Note: the PDK is modified. The flow below ran on ASAP7 with modified .lib files, in which the cells' delays, pin capacitances and power were randomly rescaled. The results are therefore not those of the original ASAP7. The other PDK files (.lef, .gds, wire RC) are unchanged.

File: src/rtl/uart_rx_sipo.sv
// UART receiver: two-flop synchroniser, oversampled 3-tap majority bit decision,
// 11-bit frame (start, 8 data LSB-first, parity, stop) to parallel byte plus status.
module uart_rx_sipo #(
    parameter int unsigned OVERSAMPLE = 16,
    parameter bit          PARITY_ODD = 1'b0
) (
    input  logic       baud_clk,
    input  logic       rst_n,
    input  logic       data_rx,
    output logic [7:0] data_out,
    output logic       data_valid,
    output logic       parity_error,
    output logic       framing_error,
    output logic       active_flag,
    output logic       done_flag
);

    localparam int unsigned TW = $clog2(OVERSAMPLE);

    localparam logic [TW-1:0] TICK_LAST = TW'(OVERSAMPLE - 1);
    localparam logic [TW-1:0] SAMP_A    = TW'(OVERSAMPLE / 2 - 1);
    localparam logic [TW-1:0] SAMP_B    = TW'(OVERSAMPLE / 2);
    localparam logic [TW-1:0] DECIDE    = TW'(OVERSAMPLE / 2 + 1);

    typedef enum logic [2:0] {
        StIdle,
        StStart,
        StData,
        StParity,
        StStop,
        StWaitHigh
    } state_e;

    state_e        state;
    logic          rx_meta;
    logic          rx_s;
    logic [TW-1:0] tick_cnt;
    logic [2:0]    bit_cnt;
    logic          samp_a;
    logic          samp_b;
    logic [7:0]    shift_reg;
    logic          par_bit;

    logic majority;
    logic decide;
    logic par_mismatch;

    // Third tap is the live rx_s value at the decision tick.
    always_comb begin
        majority     = (samp_a & samp_b) | (samp_a & rx_s) | (samp_b & rx_s);
        decide       = (tick_cnt == DECIDE);
        par_mismatch = ((^shift_reg) ^ PARITY_ODD) != par_bit;
    end

    always_ff @(posedge baud_clk or negedge rst_n) begin
        if (!rst_n) begin
            rx_meta       <= 1'b1;
            rx_s          <= 1'b1;
            state         <= StIdle;
            tick_cnt      <= '0;
            bit_cnt       <= '0;
            samp_a        <= 1'b1;
            samp_b        <= 1'b1;
            shift_reg     <= 8'h00;
            par_bit       <= 1'b0;
            data_out      <= 8'h00;
            data_valid    <= 1'b0;
            parity_error  <= 1'b0;
            framing_error <= 1'b0;
            active_flag   <= 1'b0;
            done_flag     <= 1'b0;
        end else begin
            rx_meta    <= data_rx;
            rx_s       <= rx_meta;
            data_valid <= 1'b0;
            done_flag  <= 1'b0;

            // Free-running bit-period counter while a frame is in flight; decision ticks
            // therefore stay exactly one bit period apart.
            if (state != StIdle && state != StWaitHigh) begin
                tick_cnt <= (tick_cnt == TICK_LAST) ? '0 : tick_cnt + 1'b1;
                if (tick_cnt == SAMP_A) samp_a <= rx_s;
                if (tick_cnt == SAMP_B) samp_b <= rx_s;
            end

            case (state)
                StIdle: begin
                    if (!rx_s) begin
                        tick_cnt    <= '0;
                        bit_cnt     <= '0;
                        active_flag <= 1'b1;
                        state       <= StStart;
                    end
                end
                StStart: begin
                    if (decide) begin
                        if (majority) begin
                            active_flag <= 1'b0;
                            state       <= StIdle;
                        end else begin
                            state <= StData;
                        end
                    end
                end
                StData: begin
                    if (decide) begin
                        shift_reg <= {majority, shift_reg[7:1]};
                        bit_cnt   <= bit_cnt + 3'd1;
                        if (bit_cnt == 3'd7) state <= StParity;
                    end
                end
                StParity: begin
                    if (decide) begin
                        par_bit <= majority;
                        state   <= StStop;
                    end
                end
                StStop: begin
                    if (decide) begin
                        data_out      <= shift_reg;
                        parity_error  <= par_mismatch;
                        framing_error <= ~majority;
                        data_valid    <= 1'b1;
                        done_flag     <= 1'b1;
                        active_flag   <= 1'b0;
                        // Leaving mid-stop-bit lets a zero-gap next start edge be caught.
                        state         <= majority ? StIdle : StWaitHigh;
                    end
                end
                StWaitHigh: begin
                    if (rx_s) state <= StIdle;
                end
                default: state <= StIdle;
            endcase
        end
    end

endmodule

File: config.mk
export PLATFORM = asap7
export DESIGN_NAME = uart_rx_sipo
export DESIGN_NICKNAME = d
export VERILOG_FILES = /design/src/rtl/uart_rx_sipo.sv
export SDC_FILE = /design/constraint.sdc
export NUM_CORES = 1
export LEC_CHECK = 0
export ABC_AREA = 1
export BC_NLDM_LIB_FILES = /design/modified/asap7sc7p5t_AO_RVT_FF_nldm_211120.lib /design/modified/asap7sc7p5t_INVBUF_RVT_FF_nldm_220122.lib /design/modified/asap7sc7p5t_OA_RVT_FF_nldm_211120.lib /design/modified/asap7sc7p5t_SIMPLE_RVT_FF_nldm_211120.lib /design/modified/asap7sc7p5t_SEQ_RVT_FF_nldm_220123.lib
export BUFFER_PORTS_ARGS = -buffer_cell BUFx2_ASAP7_75t_R
export CORE_MARGIN = 2
export CORE_UTILIZATION = 50
export CORNER = BC
export DETAILED_ROUTE_END_ITERATION = 7
export PLACE_DENSITY_LB_ADDON = 0.1
export SYNTH_ARGS = -nofsm -noshare
export SYNTH_HDL_FRONTEND = slang
export SYNTH_SLANG_ARGS = --single-unit
export TNS_END_PERCENT = 10
File: constraint.sdc
# times in ps, capacitances in fF
create_clock -name baud_clk -period 215 [get_ports baud_clk]
set_clock_uncertainty 10 [all_clocks]
set_input_delay 21.5 -clock baud_clk [delete_from_list [all_inputs] [get_ports baud_clk]]
set_output_delay 21.5 -clock baud_clk [all_outputs]
set_load 1 [all_outputs]
File: asap7_excerpts/config.mk
# Some lines of asap7/config.mk
# The design's config.mk overrides what is set with ?=.
export DONT_USE_CELLS          = *x1p*_ASAP7* *xp*_ASAP7*
export DONT_USE_CELLS          += SDF* ICG*
export MIN_ROUTING_LAYER       ?= M2
export MIN_CLK_ROUTING_LAYER   ?= M4
export MAX_ROUTING_LAYER       ?= M7
File: asap7_excerpts/tech.lef
# Some lines of asap7/lef/asap7_tech_1x_201209.lef
LAYER M1
  TYPE ROUTING ;
  DIRECTION VERTICAL ;
  PITCH 0.036 ;
  WIDTH 0.018 ;
END M1
LAYER M2
  TYPE ROUTING ;
  DIRECTION HORIZONTAL ;
  WIDTH 0.018 ;
  PITCH 0.045 0.036 ;
END M2
LAYER M3
  TYPE ROUTING ;
  DIRECTION VERTICAL ;
  PITCH 0.036 ;
  WIDTH 0.018 ;
END M3
LAYER M4
  TYPE ROUTING ;
  DIRECTION HORIZONTAL ;
  PITCH 0.048 ;
  WIDTH 0.024 ;
END M4
LAYER M5
  TYPE ROUTING ;
  DIRECTION VERTICAL ;
  PITCH 0.048 ;
  WIDTH 0.024 ;
END M5
LAYER M6
  TYPE ROUTING ;
  DIRECTION HORIZONTAL ;
  PITCH 0.064 ;
  WIDTH 0.032 ;
END M6
LAYER M7
  TYPE ROUTING ;
  DIRECTION VERTICAL ;
  PITCH 0.064 ;
  WIDTH 0.032 ;
  TYPE ROUTING ;
  DIRECTION VERTICAL ;
END M7
# Some lines of asap7/lef/asap7sc7p5t_28_R_1x_220121a.lef
SITE asap7sc7p5t
  CLASS CORE ;
  SIZE 0.054 BY 0.270 ;
END asap7sc7p5t
File: asap7_excerpts/setRC.tcl
# Some lines of asap7/setRC.tcl
# Resistance in kohm and capacitance in fF, per um of wire. Final timing uses extracted values instead.
set_layer_rc -layer M2 -resistance 4.62311E-02 -capacitance 1.84542E-01
set_layer_rc -layer M3 -resistance 3.63251E-02 -capacitance 1.53955E-01
set_layer_rc -layer M4 -resistance 2.03083E-02 -capacitance 1.89434E-01
set_layer_rc -layer M5 -resistance 1.93005E-02 -capacitance 1.71593E-01
set_layer_rc -layer M6 -resistance 1.18619E-02 -capacitance 1.76146E-01
set_layer_rc -layer M7 -resistance 1.25311E-02 -capacitance 1.47030E-01
set_wire_rc -signal -resistance 3.23151E-02 -capacitance 1.73323E-01
set_wire_rc -clock -resistance 5.13971E-02 -capacitance 1.44549E-01
File: asap7_excerpts/modified/cells.lib
/* modified .lib (not the original values) */
/* Excerpt of the modified library that the flow read. It holds, for a selection of cell families,
   the type with the most instances after synthesis of the first run. Some cells of the worst setup
   path after layout of the first run are included. Some of that path's arcs have their delay table,
   with only the index points near the path's slews and loads. Where several tables fit an arc's
   edges, the slowest sets its delay; tables that set no delay on this path are left out. Further
   tables are examples, with their first few index points only. All files have the units and
   conditions of the first. Everything else is left out. */
/* /design/modified/asap7sc7p5t_AO_RVT_FF_nldm_211120.lib (modified) */
library (asap7sc7p5t_AO_RVT_FF_nldm_211120) {
  delay_model : table_lookup;
  capacitive_load_unit (1,ff);
  leakage_power_unit : "1pW";
  time_unit : "1ps";
  voltage_unit : "1V";
  nom_voltage : 0.77;
  lu_table_template (delay_template_7x7_x1) {
    variable_1 : input_net_transition;
    variable_2 : total_output_net_capacitance;
  }
  power_lut_template (power_template_7x7_x1) {
    variable_1 : input_transition_time;
    variable_2 : total_output_net_capacitance;
  }
  cell (AO21x1_ASAP7_75t_R) {
    area : 0.08748;
    leakage_power () {
      value : 38.5471;
    }
    pin (Y) {
      direction : output;
      function : "(A1 * A2) + (B)";
      timing () {
        related_pin : "B";
        timing_sense : positive_unate;
        timing_type : combinational;
        when : "(!A1 * A2)";
        cell_rise (delay_template_7x7_x1) {
          index_1 ("10, 20, 40");
          index_2 ("0.72, 1.44");
          values ( \
            "11.9501, 14.0778", \
            "14.0928, 16.2645", \
            "16.9628, 19.144" \
          );
        }
      }
      internal_power () {
        related_pin : "B";
        when : "(!A1 * !A2)";
        rise_power (power_template_7x7_x1) {
          index_1 ("5, 10, 20");
          index_2 ("0.72, 1.44, 2.88");
          values ( \
            "0.0772291, 0.0808623, 0.0840131", \
            "0.0735208, 0.0765105, 0.0797717", \
            "0.0713496, 0.0740596, 0.0775037" \
          );
        }
      }
    }
    pin (A1) {
      direction : input;
      capacitance : 0.73781;
    }
    pin (A2) {
      direction : input;
      capacitance : 0.754666;
    }
    pin (B) {
      direction : input;
      capacitance : 0.755011;
    }
  }
}
/* /design/modified/asap7sc7p5t_INVBUF_RVT_FF_nldm_220122.lib (modified) */
library (asap7sc7p5t_INVBUF_RVT_FF_nldm_211120) {
  lu_table_template (delay_template_7x7_x1) {
    variable_1 : input_net_transition;
    variable_2 : total_output_net_capacitance;
  }
  cell (BUFx6f_ASAP7_75t_R) {
    area : 0.1458;
    leakage_power () {
      value : 140.902;
    }
    pin (Y) {
      direction : output;
      function : "A";
      timing () {
        related_pin : "A";
        timing_sense : positive_unate;
        timing_type : combinational;
        cell_rise (delay_template_7x7_x1) {
          index_1 ("5, 10, 20");
          index_2 ("2.88, 5.76, 11.52");
          values ( \
            "12.9683, 14.9388, 18.3463", \
            "14.796, 16.7565, 20.1345", \
            "17.7369, 19.7201, 23.1127" \
          );
        }
      }
    }
    pin (A) {
      direction : input;
      capacitance : 1.71978;
    }
  }
  cell (INVx1_ASAP7_75t_R) {
    area : 0.04374;
    leakage_power () {
      value : 32.9424;
    }
    pin (Y) {
      direction : output;
      function : "!A";
    }
    pin (A) {
      direction : input;
      capacitance : 0.895668;
    }
  }
  cell (INVx2_ASAP7_75t_R) {
    area : 0.05832;
    pin (Y) {
      direction : output;
      function : "!A";
      timing () {
        related_pin : "A";
        timing_sense : negative_unate;
        timing_type : combinational;
        cell_fall (delay_template_7x7_x1) {
          index_1 ("20, 40, 80");
          index_2 ("2.88, 5.76, 11.52");
          values ( \
            "7.67961, 11.0378, 16.388", \
            "9.84968, 14.3336, 21.0479", \
            "12.4404, 18.3998, 27.5778" \
          );
        }
      }
    }
    pin (A) {
      direction : input;
      capacitance : 1.72979;
    }
  }
}
/* /design/modified/asap7sc7p5t_OA_RVT_FF_nldm_211120.lib (modified) */
library (asap7sc7p5t_OA_RVT_FF_nldm_211120) {
  lu_table_template (delay_template_7x7_x1) {
    variable_1 : input_net_transition;
    variable_2 : total_output_net_capacitance;
  }
  power_lut_template (power_template_7x7_x1) {
    variable_1 : input_transition_time;
    variable_2 : total_output_net_capacitance;
  }
  cell (OAI21x1_ASAP7_75t_R) {
    area : 0.11664;
    leakage_power () {
      value : 92.4903;
    }
    pin (Y) {
      direction : output;
      function : "(!A1 * !A2) + (!B)";
      timing () {
        related_pin : "A1";
        timing_sense : negative_unate;
        timing_type : combinational;
        cell_rise (delay_template_7x7_x1) {
          index_1 ("5, 10, 20");
          index_2 ("0.72, 1.44");
          values ( \
            "7.54786, 9.44464", \
            "9.03822, 10.9052", \
            "11.5255, 13.8348" \
          );
        }
      }
      internal_power () {
        related_pin : "B";
        when : "(!A1 * A2)";
        rise_power (power_template_7x7_x1) {
          index_1 ("5, 10");
          index_2 ("0.72, 1.44");
          values ( \
            "0.416948, 0.42501", \
            "0.407289, 0.412154" \
          );
        }
      }
    }
    pin (A1) {
      direction : input;
      capacitance : 1.44988;
    }
    pin (A2) {
      direction : input;
      capacitance : 1.26234;
    }
    pin (B) {
      direction : input;
      capacitance : 1.6133;
    }
  }
}
/* /design/modified/asap7sc7p5t_SIMPLE_RVT_FF_nldm_211120.lib (modified) */
library (asap7sc7p5t_SIMPLE_RVT_FF_nldm_250407) {
  lu_table_template (delay_template_7x7) {
    variable_1 : input_net_transition;
    variable_2 : total_output_net_capacitance;
  }
  cell (AND3x1_ASAP7_75t_R) {
    area : 0.08748;
    cell_leakage_power : 56.0996;
    leakage_power () {
      value : 56.0996;
    }
    pin (Y) {
      direction : output;
      function : "(A * B * C)";
      timing () {
        related_pin : "A";
        timing_sense : positive_unate;
        timing_type : combinational;
        cell_rise (delay_template_7x7) {
          index_1 ("5, 10");
          index_2 ("0.72, 1.44");
          values ( \
            "16.1947, 18.8268", \
            "17.4858, 20.1032" \
          );
        }
      }
    }
    pin (A) {
      direction : input;
      capacitance : 0.607589;
    }
    pin (B) {
      direction : input;
      capacitance : 0.569576;
    }
    pin (C) {
      direction : input;
      capacitance : 0.600238;
    }
  }
  cell (MAJx2_ASAP7_75t_R) {
    area : 0.13122;
    cell_leakage_power : 124.44;
    leakage_power () {
      value : 124.44;
    }
    pin (Y) {
      direction : output;
      function : "(A * B) + (A * C) + (B * C)";
      timing () {
        related_pin : "A";
        timing_sense : positive_unate;
        timing_type : combinational;
        cell_rise (delay_template_7x7) {
          index_1 ("5, 10, 20");
          index_2 ("1.44, 2.88");
          values ( \
            "13.5641, 15.6626", \
            "14.743, 16.8383", \
            "17.075, 19.164" \
          );
        }
      }
    }
    pin (A) {
      direction : input;
      capacitance : 0.607282;
    }
    pin (B) {
      direction : input;
      capacitance : 1.15064;
    }
    pin (C) {
      direction : input;
      capacitance : 0.990895;
    }
  }
  cell (NAND2x1_ASAP7_75t_R) {
    area : 0.08748;
    cell_leakage_power : 69.3717;
    leakage_power () {
      value : 69.3717;
    }
    pin (Y) {
      direction : output;
      function : "(!A) + (!B)";
    }
    pin (A) {
      direction : input;
      capacitance : 1.01424;
    }
    pin (B) {
      direction : input;
      capacitance : 1.01572;
    }
  }
  cell (NAND2x2_ASAP7_75t_R) {
    area : 0.1458;
    pin (Y) {
      direction : output;
      function : "(!A) + (!B)";
      timing () {
        related_pin : "B";
        timing_sense : negative_unate;
        timing_type : combinational;
        cell_rise (delay_template_7x7) {
          index_1 ("10, 20, 40, 80");
          index_2 ("1.44, 2.88, 5.76, 11.52, 23.04");
          values ( \
            "9.42833, 11.9499, 16.7213, 25.987, 44.2466", \
            "12.1027, 15.4281, 20.7274, 30.0237, 48.3315", \
            "16.0301, 20.3526, 27.3085, 38.2044, 56.6009", \
            "21.9037, 27.606, 36.7391, 51.0577, 73.0066" \
          );
        }
      }
    }
    pin (A) {
      direction : input;
      capacitance : 1.97314;
    }
    pin (B) {
      direction : input;
      capacitance : 2.08845;
    }
  }
  cell (NOR2x1_ASAP7_75t_R) {
    area : 0.08748;
    cell_leakage_power : 26.1476;
    leakage_power () {
      value : 26.1476;
    }
    pin (Y) {
      direction : output;
      function : "(!A * !B)";
      timing () {
        related_pin : "B";
        timing_sense : negative_unate;
        timing_type : combinational;
        cell_rise (delay_template_7x7) {
          index_1 ("10, 20");
          index_2 ("0.72, 1.44, 2.88");
          values ( \
            "9.33545, 11.9762, 16.822", \
            "11.5808, 15.1162, 20.7879" \
          );
        }
      }
    }
    pin (A) {
      direction : input;
      capacitance : 1.38359;
    }
    pin (B) {
      direction : input;
      capacitance : 1.40232;
    }
  }
  cell (NOR2x2_ASAP7_75t_R) {
    area : 0.1458;
    pin (Y) {
      direction : output;
      function : "(!A * !B)";
      timing () {
        related_pin : "B";
        timing_sense : negative_unate;
        timing_type : combinational;
        cell_fall (delay_template_7x7) {
          index_1 ("20, 40, 80");
          index_2 ("1.44, 2.88, 5.76");
          values ( \
            "11.3474, 14.6723, 19.9984", \
            "14.2836, 18.6056, 25.5688", \
            "18.1894, 23.8671, 33.0492" \
          );
        }
      }
    }
    pin (A) {
      direction : input;
      capacitance : 2.67755;
    }
    pin (B) {
      direction : input;
      capacitance : 2.82776;
    }
  }
  cell (OR2x2_ASAP7_75t_R) {
    area : 0.08748;
    cell_leakage_power : 90.7792;
    leakage_power () {
      value : 90.7792;
    }
    pin (Y) {
      direction : output;
      function : "(A) + (B)";
      timing () {
        related_pin : "A";
        timing_sense : positive_unate;
        timing_type : combinational;
        cell_rise (delay_template_7x7) {
          index_1 ("5, 10, 20");
          index_2 ("1.44, 2.88");
          values ( \
            "13.2838, 15.4743", \
            "14.7353, 16.92", \
            "17.4709, 19.6556" \
          );
        }
      }
    }
    pin (A) {
      direction : input;
      capacitance : 0.631531;
    }
    pin (B) {
      direction : input;
      capacitance : 0.629246;
    }
  }
  cell (TIEHIx1_ASAP7_75t_R) {
    area : 0.04374;
    cell_leakage_power : 0.458368;
    leakage_power () {
      value : 0.458368;
    }
    pin (H) {
      direction : output;
      function : "1";
    }
  }
  cell (XOR2x2_ASAP7_75t_R) {
    area : 0.16038;
    cell_leakage_power : 132.485;
    leakage_power () {
      value : 132.485;
    }
    pin (Y) {
      direction : output;
      function : "(A * !B) + (!A * B)";
      timing () {
        related_pin : "A";
        timing_sense : non_unate;
        timing_type : combinational;
        cell_rise (delay_template_7x7) {
          index_1 ("5, 10");
          index_2 ("1.44, 2.88");
          values ( \
            "20.4197, 22.705", \
            "21.7168, 24.0057" \
          );
        }
      }
    }
    pin (A) {
      direction : input;
      capacitance : 1.21491;
    }
    pin (B) {
      direction : input;
      capacitance : 1.31972;
    }
  }
}
/* /design/modified/asap7sc7p5t_SEQ_RVT_FF_nldm_220123.lib (modified) */
library (asap7sc7p5t_SEQ_RVT_FF_nldm_220123) {
  lu_table_template (delay_template_7x7) {
    variable_1 : input_net_transition;
    variable_2 : total_output_net_capacitance;
  }
  power_lut_template (passive_power_template_7x1) {
    variable_1 : input_transition_time;
  }
  cell (DFFASRHQNx1_ASAP7_75t_R) {
    area : 0.37908;
    leakage_power () {
      value : 163.977;
    }
    pin (QN) {
      direction : output;
      function : "IQN";
      timing () {
        related_pin : "CLK";
        timing_sense : non_unate;
        timing_type : rising_edge;
        cell_rise (delay_template_7x7) {
          index_1 ("20, 40");
          index_2 ("2.88, 5.76");
          values ( \
            "52.5627, 62.6289", \
            "56.6482, 66.7136" \
          );
        }
      }
    }
    pin (CLK) {
      direction : input;
      capacitance : 0.467931;
      internal_power () {
        when : "(!D * !RESETN * !SETN * !QN)";
        rise_power (passive_power_template_7x1) {
          index_1 ("5, 10, 20");
          values ( \
            "0.19401, 0.191203, 0.188484" \
          );
        }
      }
    }
    pin (D) {
      direction : input;
      capacitance : 0.579789;
    }
    pin (RESETN) {
      direction : input;
      capacitance : 0.746705;
    }
    pin (SETN) {
      direction : input;
      capacitance : 1.08295;
    }
    ff (IQN,IQNN) {
      clear : "!SETN";
      clocked_on : "CLK";
      next_state : "!D";
      preset : "!RESETN";
    }
  }
}
Results with the modified .lib:
== Word-level counts from Yosys, hierarchy flattened ==
Cells that the tools add are included.

* $add $sub $neg: 2
* Eq/ne operators: 20
* Muxes and demuxes: 24
* Reduce and logical (&&, ||, !) cells: 14
* Bitwise operators: 6

{| class="wikitable"
|+ Operator list
! cell !! count
|-
| $mux 3 || 10
|-
| $pmux 3 s6 || 1
|-
| $mux 4 || 4
|-
| $ne 2x2->1 const B || 8
|-
| $eq 4x4->1 const B || 3
|-
| $reduce_and 2->1 || 5
|-
| $eq 3x3->1 const B || 3
|-
| $reduce_xor 8->1 || 1
|-
| $reduce_and 7->1 || 1
|-
| $eq 3x2->1 const B || 2
|-
| $mux 1 || 6
|-
| $pmux 3 s2 || 1
|-
| $reduce_bool 3->1 || 2
|-
| $reduce_and 5->1 || 1
|-
| $add 4x1->4 const B || 1
|-
| $eq 4x3->1 const B || 1
|-
| $add 3x1->3 const B || 1
|-
| $and 1x1->1 || 3
|-
| $eq 3x1->1 const B || 1
|-
| $logic_not 3->1 || 1
|-
| $ne 3x3->1 const B || 1
|-
| $pmux 1 s3 || 1
|-
| $reduce_and 3->1 || 1
|-
| $mux 2 || 1
|-
| 5 further kinds || 6
|}

* Input port bits: 3
* Output and inout bits: 13
* Register bits: 35

== Logic depth before layout (Yosys ltp) ==
Gate-level depths: netlist of the first run.

* Depth after elaboration: 6
* Mapped depth: 8

== Worst setup path after synthesis of the first run ==
No wires, ideal clock.

* Path kind: register -> register
* Start: register state[1]
* End: register bit_cnt[2]
* Stages on the path, launching flop included: 8
* Arrival time: 179.7 ps
* Path buffers: 1
* Clock period less this slack: 205.7 ps
* Required time: 189.0 ps
* Path slack: 9.3 ps
* Library setup time: 16.0 ps
* Path through: DFFASRHQNx1 > INVx1 > AND3x2 > BUFx6f > NAND2x2 > NAND2x2 > NAND2x1 > OAI21x1

* Cells in the longest elaborated chain, start to end: 3

{| class="wikitable"
|+ Ends and longest elaborated chain
! element !! RTL line !! source
|-
| start, declared || 34 || <nowiki>state_e state;</nowiki>
|-
| start signal, assigned || 59 || <nowiki>state <= StIdle;</nowiki>
|-
| start signal, assigned || 92 || <nowiki>state <= StStart;</nowiki>
|-
| start signal, assigned || 99 || <nowiki>state <= StIdle;</nowiki>
|-
| $eq 3x2->1 / $logic_not 3->1 (equally long branches) || 86 || <nowiki>case (state)</nowiki>
|-
| $ne 2x2->1 (no source line) / $reduce_bool 2->1 (equally long branches) || -- ||
|-
| $reduce_and 3->1 (no source line) || -- ||
|-
| end signal, assigned || 108 || <nowiki>bit_cnt <= bit_cnt + 3'd1;</nowiki>
|-
| end, declared || 38 || <nowiki>logic [2:0] bit_cnt;</nowiki>
|}

Several ways; a longest one is shown, not always the timed one.
A chain may end at the register's enable or synchronous reset.

== Final worst setup path of the first run ==
* Start: register tick_cnt[0]
* End: register shift_reg[6]

* Cells in the longest elaborated chain, start to end: 2

{| class="wikitable"
|+ Ends and longest elaborated chain
! element !! RTL line !! source
|-
| start, declared || 37 || <nowiki>logic [TW-1:0] tick_cnt;</nowiki>
|-
| start signal, assigned || 81 || <nowiki>tick_cnt <= (tick_cnt == TICK_LAST) ? '0 : tick_cnt + 1'b1;</nowiki>
|-
| $eq 4x4->1 || 51 || <nowiki>decide = (tick_cnt == DECIDE);</nowiki>
|-
| $reduce_and 2->1 (no source line) || -- ||
|-
| end signal, assigned || 107 || <nowiki>shift_reg <= {majority, shift_reg[7:1]};</nowiki>
|-
| end, declared || 41 || <nowiki>logic [7:0] shift_reg;</nowiki>
|}

Every way passes these cells.

== Use of the excerpt's cells after synthesis of the first run ==
{| class="wikitable"
|+ Cells by type
! cell !! count !! area (sq um)
|-
| DFFASRHQNx1 || 35 || 13.268
|-
| INVx1 || 28 || 1.225
|-
| AO21x1 || 26 || 2.274
|-
| OAI21x1 || 17 || 1.983
|-
| NAND2x1 || 16 || 1.400
|-
| NOR2x1 || 11 || 0.962
|-
| AND3x1 || 10 || 0.875
|-
| XOR2x2 || 6 || 0.962
|-
| NAND2x2 || 5 || 0.729
|-
| OR2x2 || 4 || 0.350
|-
| BUFx6f || 3 || 0.437
|-
| INVx2 || 3 || 0.175
|-
| NOR2x2 || 2 || 0.292
|-
| MAJx2 || 1 || 0.131
|-
| TIEHIx1 || 1 || 0.044
|-
| types not in the excerpt (11) || 24 || 2.610
|-
| all cells || 192 || 27.717
|}

== Worst setup path after layout of the first run, arc by arc ==
With extracted wires. A load is pins plus wire; the timer also models wire resistance, so a delay can differ from the table's value at that load.

* Path kind: register -> register
* Launch clock arrival: 44.8 ps

{| class="wikitable"
|+ Arcs
! cell !! pins !! edges !! input wire delay (ps) !! slew at the input (ps) !! load capacitance (fF) !! arc delay (ps) !! output arrival (ps)
|-
| DFFASRHQNx1 || CLK -> QN || rise -> rise || 0.0 || 24.7 || 3.64 || 56.0 || 100.9
|-
| INVx2 || A -> Y || rise -> fall || 0.3 || 33.9 || 5.14 || 12.3 || 113.4
|-
| NAND2x2 || B -> Y || fall -> rise || 0.4 || 16.5 || 4.98 || 17.7 || 131.5
|-
| NOR2x2 || B -> Y || rise -> fall || 0.6 || 29.2 || 5.24 || 21.2 || 153.3
|-
| NAND2x2 || B -> Y || fall -> rise || 0.4 || 28.6 || 11.09 || 32.1 || 185.7
|-
| INVx2 || A -> Y || rise -> fall || 1.8 || 49.2 || 5.53 || 14.7 || 202.2
|-
| NOR2x1 || B -> Y || fall -> rise || 0.3 || 19.6 || 0.82 || 11.9 || 214.5
|-
| AO21x1 || B -> Y || rise -> rise || 0.0 || 17.0 || 0.92 || 14.0 || 228.5
|}

* Arrival time: 228.6 ps
* Required time: 237.2 ps
* Path slack: 8.6 ps

Results with the modified .lib:
==> results.yml, run 1 <==
flow_run:
  max_cap_viol_count: 0
yosys:
  syn_area_um2: 27.72
  synth-main-ff-cell: "DFFASRHQNx1"
  synth_seq_area_share: 0.4787
  synth-seq-cells: 35
  yosysUniqueCellTypes: 26
  synthArstFlopShare: 1.000
  avgSynthCellArea_um2: 0.1444
  yosysWarnings: 1
  postSynthCellCount: 192
setup_path:
  slowest_delay_ps: 56
  cp-end-kind: "flip-flop"
  path_cells: "INVx2 -> NAND2x2 -> NOR2x2 -> NAND2x2 -> INVx2 -> NOR2x1 -> AO21x1"
  slowest_stage: "DFFASRHQNx1"
  rr_worst_depth: 7
  cp_max_fo: 8
  cp_num_buf_inv: 2
  critical_path.top_delay_family: "simple AND/OR/NAND/NOR gates"
  crit_type: "reg2reg"
  start_kind: "flip-flop"
  critPathArrivalTime_ps: 229
  required_ps: 237
  critical_path_depth: 7
sta:
  finalSetupViolCount: 0
  slew_headroom: 0.5843
  drv_slew: 0
  layout_min_cycle_time_ps: 206.4
  tns_ps: 0
  hold_violations: 0
  tightest_slew_ps: 133.0
  max_freq_mhz: 4845
  period_share: 0.9600
  rsz0062_at_grt: "no"
global_route:
  grt-ovfl-total: 0
  grt_use_total: 0.04222
  grt_pass1_wl_um: 743
  grt_max_degree: 36
  grt_pass1_vias: 1593
routing:
  routed_wl_um: 438
  ant_nets: 0
  viasPerCell: 5.712
  drt_iter0_drc: 49
  num_vias: 1765
  dr.pass1.iters: 4
  routedWlPerCell_um: 1.417
  drcViolationCount: 0
floorplanning:
  die_area_um2: 131.0
  die-height_um: 11.45
  die_w_um: 11.45
  ios: 16
  start_util: 0.5376
  core_area_um2: 51.55
  rows: 26
layout:
  area_growth_syn_to_layout_pct: 18.73
  design_area_um2: 32.91
  fill_cells: 293
  layout_common_cells: "35 x DFFASRHQNx1, 35 x TIEHIx1, 28 x INVx1"
  post-route-util: 0.6383
  seqCellArea_um2: 13.27
  multiInputGateArea_um2: 12.41
  num-nets-final: 259
  layout-drive-gt1-share: 0.2685
  fin_cells: 309
  antenna_cells: 0
hold_path:
  min_path_cells: 4
  hold_path.class: "in2reg"
clock_tree:
  cts-buffers-inserted: 5
  clk_root_buffer_cell: "BUFx2"
  numClockSinks: 35
  cts_tree: "done"
  clk_pin_slew_ps: 25
  htreeDepth: 2
  ctsLongestPathBuffers: 2
  clock_latency_ps: 47
place:
  io_buffers: 15
  placed_cell_area_um2: 31.76
  routabilityCongestion: 0.5393
  dp.cells: 294
  dp_hpwl_um: 335.3
run_status:
  outcome: "completed"
power_and_ir_drop:
  power.leakage_nw: 12.36
  peakVddDrop_mv: 4.571
  power.total_uw: 796.5
  p_per_area_nw_per_um2: 24200
==> routing by layer <==
metal,track usage,routed length [um],vias to the layer above
M1,-,-,702
M2,0.1020,190,969
M3,0.07708,204,82
M4,0.01731,36,12
M5,0.009804,6,0
M6,0,0,0
M7,0,0,-
==> synthesized netlist by cell type (all sizes together) (4+ instances only) <==
cell / instances / area share
AND2: 5 / 0.016
AND3: 11 / 0.035
AO21: 26 / 0.082
AOI21: 5 / 0.021
BUF: 5 / 0.021
DFFASRHQN: 35 / 0.48
INV: 32 / 0.053
NAND2: 21 / 0.077
NOR2: 13 / 0.045
OAI21: 17 / 0.072
OR2: 4 / 0.013
XOR2: 6 / 0.035
==> through the flow <==
step / hold WS, ps / setup WS [ps]
after floorplan: -15.32 / 9.341
after global placement: 13.99 / 6.553
after detailed placement: 13.98 / 6.402
after CTS: 0.7032 / 6.671
after global routing: 5.110 / 1.075
final: 7.002 / 8.604
==> what timing repair did <==
action / 4_1_cts / 5_1_grt
hold buffers: 4 / 1
resized for setup: 0 / 1
endpoints found under the hold margin: 32 / 2
endpoints found under the setup margin: 2 / 3
setup buffers: 1 / 1
==> cell type report <==
class	instances	area share
repair buffers	28	0.06557
flip-flops and latches	35	0.4032
clock buffers	6	0.01329
inverters	32	0.04475
clock inverters	2	0.003545
tie cells	35	0.04652
multi-input cells	119	0.3770
well taps	52	0.04608
==> final timing paths <==
path                             start            to  slack [ps]
min reg2reg                    rx_meta          rx_s          23
min                            data_rx       rx_meta           7
min in group asynchronous        rst_n   tick_cnt[3]          11
max in group asynchronous        rst_n        samp_b         121
max reg2reg                tick_cnt[0]  shift_reg[6]           9
max                        tick_cnt[0]  shift_reg[6]           9
==> logic make-up (layout without fill, tap and decap cells) <==
group                      after synthesis  after routing  synth area share
adders and majority gates                1              1          0.004734
buffers and inverters                   37             68           0.07417
other                                    1             35          0.001578
AOI/OAI and AO/OA                       52             52            0.1925
xor gates and xnor gates                 8              8           0.04629
DFF                                     35             35            0.4787
and+or+nand+nor                         58             58            0.2020
==> where the power goes <==
part | switching (mW) | leakage, nW | internal [mW]
Clock | 0.0806 | 0.207 | 0.0226
Sequential | 0.0720 | 3.22 | 0.157
Combinational | 0.308 | 8.93 | 0.157
==> worst min-delay path, delay by kind of cell <==
kind	cells	cell delay, ps
buf+inv	4	55
Power figures use the tool's default switching activity.
==> run 2: changes to the inputs <==
--- a/config.mk
+++ b/config.mk
@@ -12,6 +12,7 @@
 export CORE_UTILIZATION = 50
 export CORNER = BC
 export DETAILED_ROUTE_END_ITERATION = 7
+export MAX_ROUTING_LAYER = M5
 export PLACE_DENSITY_LB_ADDON = 0.1
 export SYNTH_ARGS = -nofsm -noshare
 export SYNTH_HDL_FRONTEND = slang
Results with the modified .lib:
==> results.yml, run 2 (synthesis results as in run 1) <==
hold_path:
  min_path_cells: 4
  min-delay-start: "data_rx"
  worstHoldEndpoint: "rx_meta"
  hold_path.class: "in2reg"
clock_tree:
  cts_tree: "done"
  clk_root_buffer_cell: "BUFx2"
  numClockSinks: 35
  htreeDepth: 2
  clock_latency_ps: 46
  cts-buffers-inserted: 5
  clk_pin_slew_ps: 27
  ctsLongestPathBuffers: 2
power_and_ir_drop:
  p_int_uw: 343.9
  p_seq_frac: 0.287
  p_per_area_nw_per_um2: 24390
  power.switching_uw: 463.4
  peakVddDrop_mv: 4.525
  clkPwrFrac: 0.138
  combPwrFrac: 0.575
  netSwitchingFraction: 0.5740
  power.leakage_nw: 12.43
place:
  dp_hpwl_um: 339.8
  io_buffers: 15
  routabilityCongestion: 0.5997
  dp_slack_ps: 5.906
layout:
  fill_cells: 282
  area_growth_syn_to_layout_pct: 19.41
  layout_common_cells: "35 x DFFASRHQNx1, 35 x TIEHIx1, 28 x INVx1"
  antenna_cells: 0
  layout-drive-gt1-share: 0.2703
  num-nets-final: 261
floorplanning:
  die_area_um2: 131.0
  rows: 26
  die-height_um: 11.45
  start_util: 0.5376
  ios: 16
  die_w_um: 11.45
  core_area_um2: 51.55
setup_path:
  critPathArrivalTime_ps: 231
  start_kind: "flip-flop"
  r2r_slack_ps: 6
  rr_worst_depth: 6
  reg2reg_from: "state[1]"
  reg2reg_to: "bit_cnt[2]"
  crit_type: "reg2reg"
  required_ps: 237
  cp_max_fo: 8
  cp-end-kind: "flip-flop"
routing:
  drcViolationCount: 0
  ant_nets: 0
  routedWlPerCell_um: 1.447
  viasPerCell: 5.595
  num_vias: 1740
  routed_wl_um: 450
  drt_iter0_drc: 54
  dr.pass1.iters: 2
sta:
  tns_ps: 0
  drv_slew: 0
  finalSetupViolCount: 0
  rsz0062_at_grt: "no"
  period_share: 0.9701
  slew_headroom: 0.5947
  hold_violations: 0
  layout_min_cycle_time_ps: 208.6
  tightest_slew_ps: 129.7
  max_freq_mhz: 4795
  fin_ws_ps: 6.428
global_route:
  grt_use_total: 0.05669
  grt-ovfl-total: 0
  grt_pass1_wl_um: 755
  grt_pass1_vias: 1613
  grt_max_degree: 36
run_status:
  outcome: "completed"
flow_run:
  max_cap_viol_count: 0
[run 2: cell types whose count changed in the layout (fill, tap and decap cells not counted)]
| cell | previous run | this run |
|---|---|---|
| INVx3 | 1 | 2 |
| NAND2x1 | 15 | 16 |
| BUFx3 | 8 | 10 |
| BUFx4f | 0 | 1 |
| INVx2 | 5 | 3 |
| NAND2x2 | 6 | 5 |
[run 2: per-stage QoR]
| stage | utilization | std cells | hold WS (ps) | total power, mW | area [um2] |
|---|---|---|---|---|---|
| CTS | 0.6389 | 309 | 1.065 | 0.8081 | 32.94 |
| global route | 0.6420 | 311 | 3.077 | 0.8485 | 33.10 |
| finish | 0.6420 | 311 | 5.646 | 0.8073 | 33.10 |
| floorplan | - | 226 | -15.32 | 0.6358 | 29.20 |
| detailed placement | 0.6160 | 294 | 13.99 | 0.6885 | 31.76 |
| global placement | 0.6160 | 294 | 14.00 | 0.6844 | 31.76 |
[run 2: power by group through the flow]
stage | Sequential [mW] | Combinational (mW) | Clock, mW
global placement | 0.238 | 0.447 | 0
floorplan | 0.231 | 0.405 | 0
finish | 0.232 | 0.464 | 0.111
global route | 0.236 | 0.488 | 0.124
CTS | 0.232 | 0.462 | 0.114
detailed placement | 0.239 | 0.450 | 0
[run 2: final cells by class]
| cell class | count | area, um2 | share of cell area |
|---|---|---|---|
| timing repair buffer | 30 | 2.333 | 0.07048 |
| tie | 35 | 1.531 | 0.04626 |
| clock buffer | 7 | 0.5540 | 0.01674 |
| sequential | 35 | 13.27 | 0.4009 |
| tap | 52 | 1.516 | 0.04581 |
| clock inverter | 1 | 0.07290 | 0.002203 |
| multi-input combinational | 119 | 12.35 | 0.3731 |
| inverter | 32 | 1.473 | 0.04449 |
[run 2: how the worst max path moves through the flow]
stage	from	endpoint	slack, ps
6_report	state[1]	bit_cnt[2]	6
5_1_grt	tick_cnt[3]	shift_reg[2]	1
3_5_place_dp	state[2]	samp_a	6
4_1_cts	state[1]	state[2]	6
3_3_place_gp	state[2]	samp_a	7
2_1_floorplan	state[1]	bit_cnt[2]	9
[run 2: repair_timing]
item | 4_1_cts | 5_1_grt
cloned | 0 | 0
endpoints found under the hold margin | 32 | 1
setup buffers | 3 | 1
gates resized for setup | 0 | 0
setup endpoints to repair | 1 | 1
hold buffers | 4 | 1
[run 2: per-layer routing]
metal,track usage,routed length (um)
M2,0.1062,203
M3,0.07936,212
M4,0.01612,26
M5,0.01103,7
M6,-,0
M7,-,0
[run 2: critical path, stage by stage (launching register included)]
cell and delay (ps):
DFFASRHQNx1 65, INVx1 17, AND3x2 34, NAND2x2 24, NAND2x2 23, NAND2x1 13, OAI21x1 6
==> run 3: changes to the inputs <==
==> constraint.sdc (replaced) <==
# times in ps, capacitances in fF
create_clock -name baud_clk -period 215 [get_ports baud_clk]
set_clock_uncertainty 10 [all_clocks]
set_input_delay 32.25 -clock baud_clk [delete_from_list [all_inputs] [get_ports baud_clk]]
set_output_delay 32.25 -clock baud_clk [all_outputs]
set_load 1 [all_outputs]
Results with the modified .lib:
==> results.yml, run 3 (synthesis results as in run 1) <==
power_and_ir_drop:
  power.leakage_nw: 12.12
  p_per_area_nw_per_um2: 24010
  peakVddDrop_mv: 4.907
  power.total_uw: 780.3
routing:
  viasPerCell: 5.539
  ant_nets: 0
  dr.pass1.iters: 4
  drt_iter0_drc: 30
  routed_wl_um: 422
  routedWlPerCell_um: 1.388
  num_vias: 1684
  drcViolationCount: 0
place:
  io_buffers: 15
  placed_cell_area_um2: 31.76
  dp_hpwl_um: 330.3
  routabilityCongestion: 0.6067
floorplanning:
  die-height_um: 11.45
  ios: 16
  core_area_um2: 51.55
  die_area_um2: 131.0
  rows: 26
  die_w_um: 11.45
  start_util: 0.5376
hold_path:
  hold_path.class: "in2reg"
  min_path_cells: 3
run_status:
  outcome: "completed"
sta:
  finalSetupViolCount: 0
  tns_ps: 0
  max_freq_mhz: 4819
  drv_slew: 0
  hold_violations: 0
  layout_min_cycle_time_ps: 207.5
  tightest_slew_ps: 130.5
  slew_headroom: 0.5922
  period_share: 0.9652
  rsz0062_at_grt: "no"
global_route:
  grt_max_degree: 36
  grt_pass1_wl_um: 729
  grt-ovfl-total: 0
  use_m2: 0.09435
  grt_pass1_vias: 1626
  use_m4: 0.01731
  m3_usage: 0.07982
  top_usage_layer: "M2"
  grt_use_total: 0.05437
setup_path:
  rr_worst_depth: 6
  crit_type: "reg2reg"
  slowest_delay_ps: 70
  required_ps: 237
  start_kind: "flip-flop"
  critPathArrivalTime_ps: 229
  critical_path_depth: 6
  critical_path.top_delay_family: "flip-flops"
  cp_max_fo: 10
  slowest_stage: "DFFASRHQNx1"
  r2r_slack_ps: 7
  cp_num_buf_inv: 1
  cp-end-kind: "flip-flop"
  crit_top_cell: "NAND2x1"
  path_cells: "INVx1 -> AO21x1 -> AOI21x1 -> NAND2x1 -> NAND2x1 -> AND3x1"
clock_tree:
  ctsLongestPathBuffers: 2
  numClockSinks: 35
  cts-buffers-inserted: 5
  clock_latency_ps: 45
  cts_tree: "done"
  clk_root_buffer_cell: "BUFx2"
  clk_pin_slew_ps: 24
  htreeDepth: 2
  cts_resized: 0
layout:
  area_growth_syn_to_layout_pct: 17.25
  num-nets-final: 255
  antenna_cells: 0
  layout-drive-gt1-share: 0.2460
  design_area_um2: 32.50
  layout_common_cells: "35 x DFFASRHQNx1, 35 x TIEHIx1, 29 x INVx1"
flow_run:
  max_cap_viol_count: 0
-- run 3: layout make-up --
| cell class | count | area [um2] |
|---|---|---|
| Fill cell | 303 | 19.06 |
| Sequential cell | 35 | 13.27 |
| Timing Repair Buffer | 24 | 1.837 |
| Clock inverter | 1 | 0.04374 |
| Tie cell | 35 | 1.531 |
| Inverter | 32 | 1.473 |
| Clock buffer | 6 | 0.4811 |
| Tap cell | 52 | 1.516 |
| Multi-Input combinational cell | 119 | 12.35 |
-- run 3: layer usage --
metal / up-vias / wire length, um
M1: 693 / -
M2: 911 / 179
M3: 70 / 198
M4: 10 / 37
M5: 0 / 6
M6: 0 / 0
M7: - / 0
-- run 3: power by group --
group          leakage [nW]  internal (mW)  total (mW)  switching, mW
clock                 0.181         0.0238       0.100         0.0763
combinational          8.72          0.152       0.448          0.296
sequential             3.22          0.157       0.232         0.0757
-- run 3: path summary, 6_finish.rpt --
check,to,from
max reg2reg,tick_cnt[2],state[2]
min,rx_meta,data_rx
max in group asynchronous,samp_b,rst_n
min reg2reg,rx_s,rx_meta
max,tick_cnt[2],state[2]
min in group asynchronous,tick_cnt[3],rst_n
-- run 3: what timing repair did --
action,in CTS,in global routing
setup buffers,0,0
hold endpoints to repair,16,0
hold buffers,3,0
-- run 3: worst min-delay path, delay by kind of cell --
family | cells | cell delay, ps
buffers and inverters | 3 | 41
-- run 3: through the flow --
step | worst slack, ps | util | std cells | hold WS (ps)
final | 7.492 | 0.6304 | 304 | 3.560
after global routing | 1.319 | 0.6304 | 304 | 0.1677
after CTS | 9.112 | 0.6304 | 304 | 1.793
after detailed placement | 10.98 | 0.6160 | 294 | 22.60
after global placement | 11.23 | 0.6160 | 294 | 21.89
after floorplan | 9.341 | - | 226 | -4.573
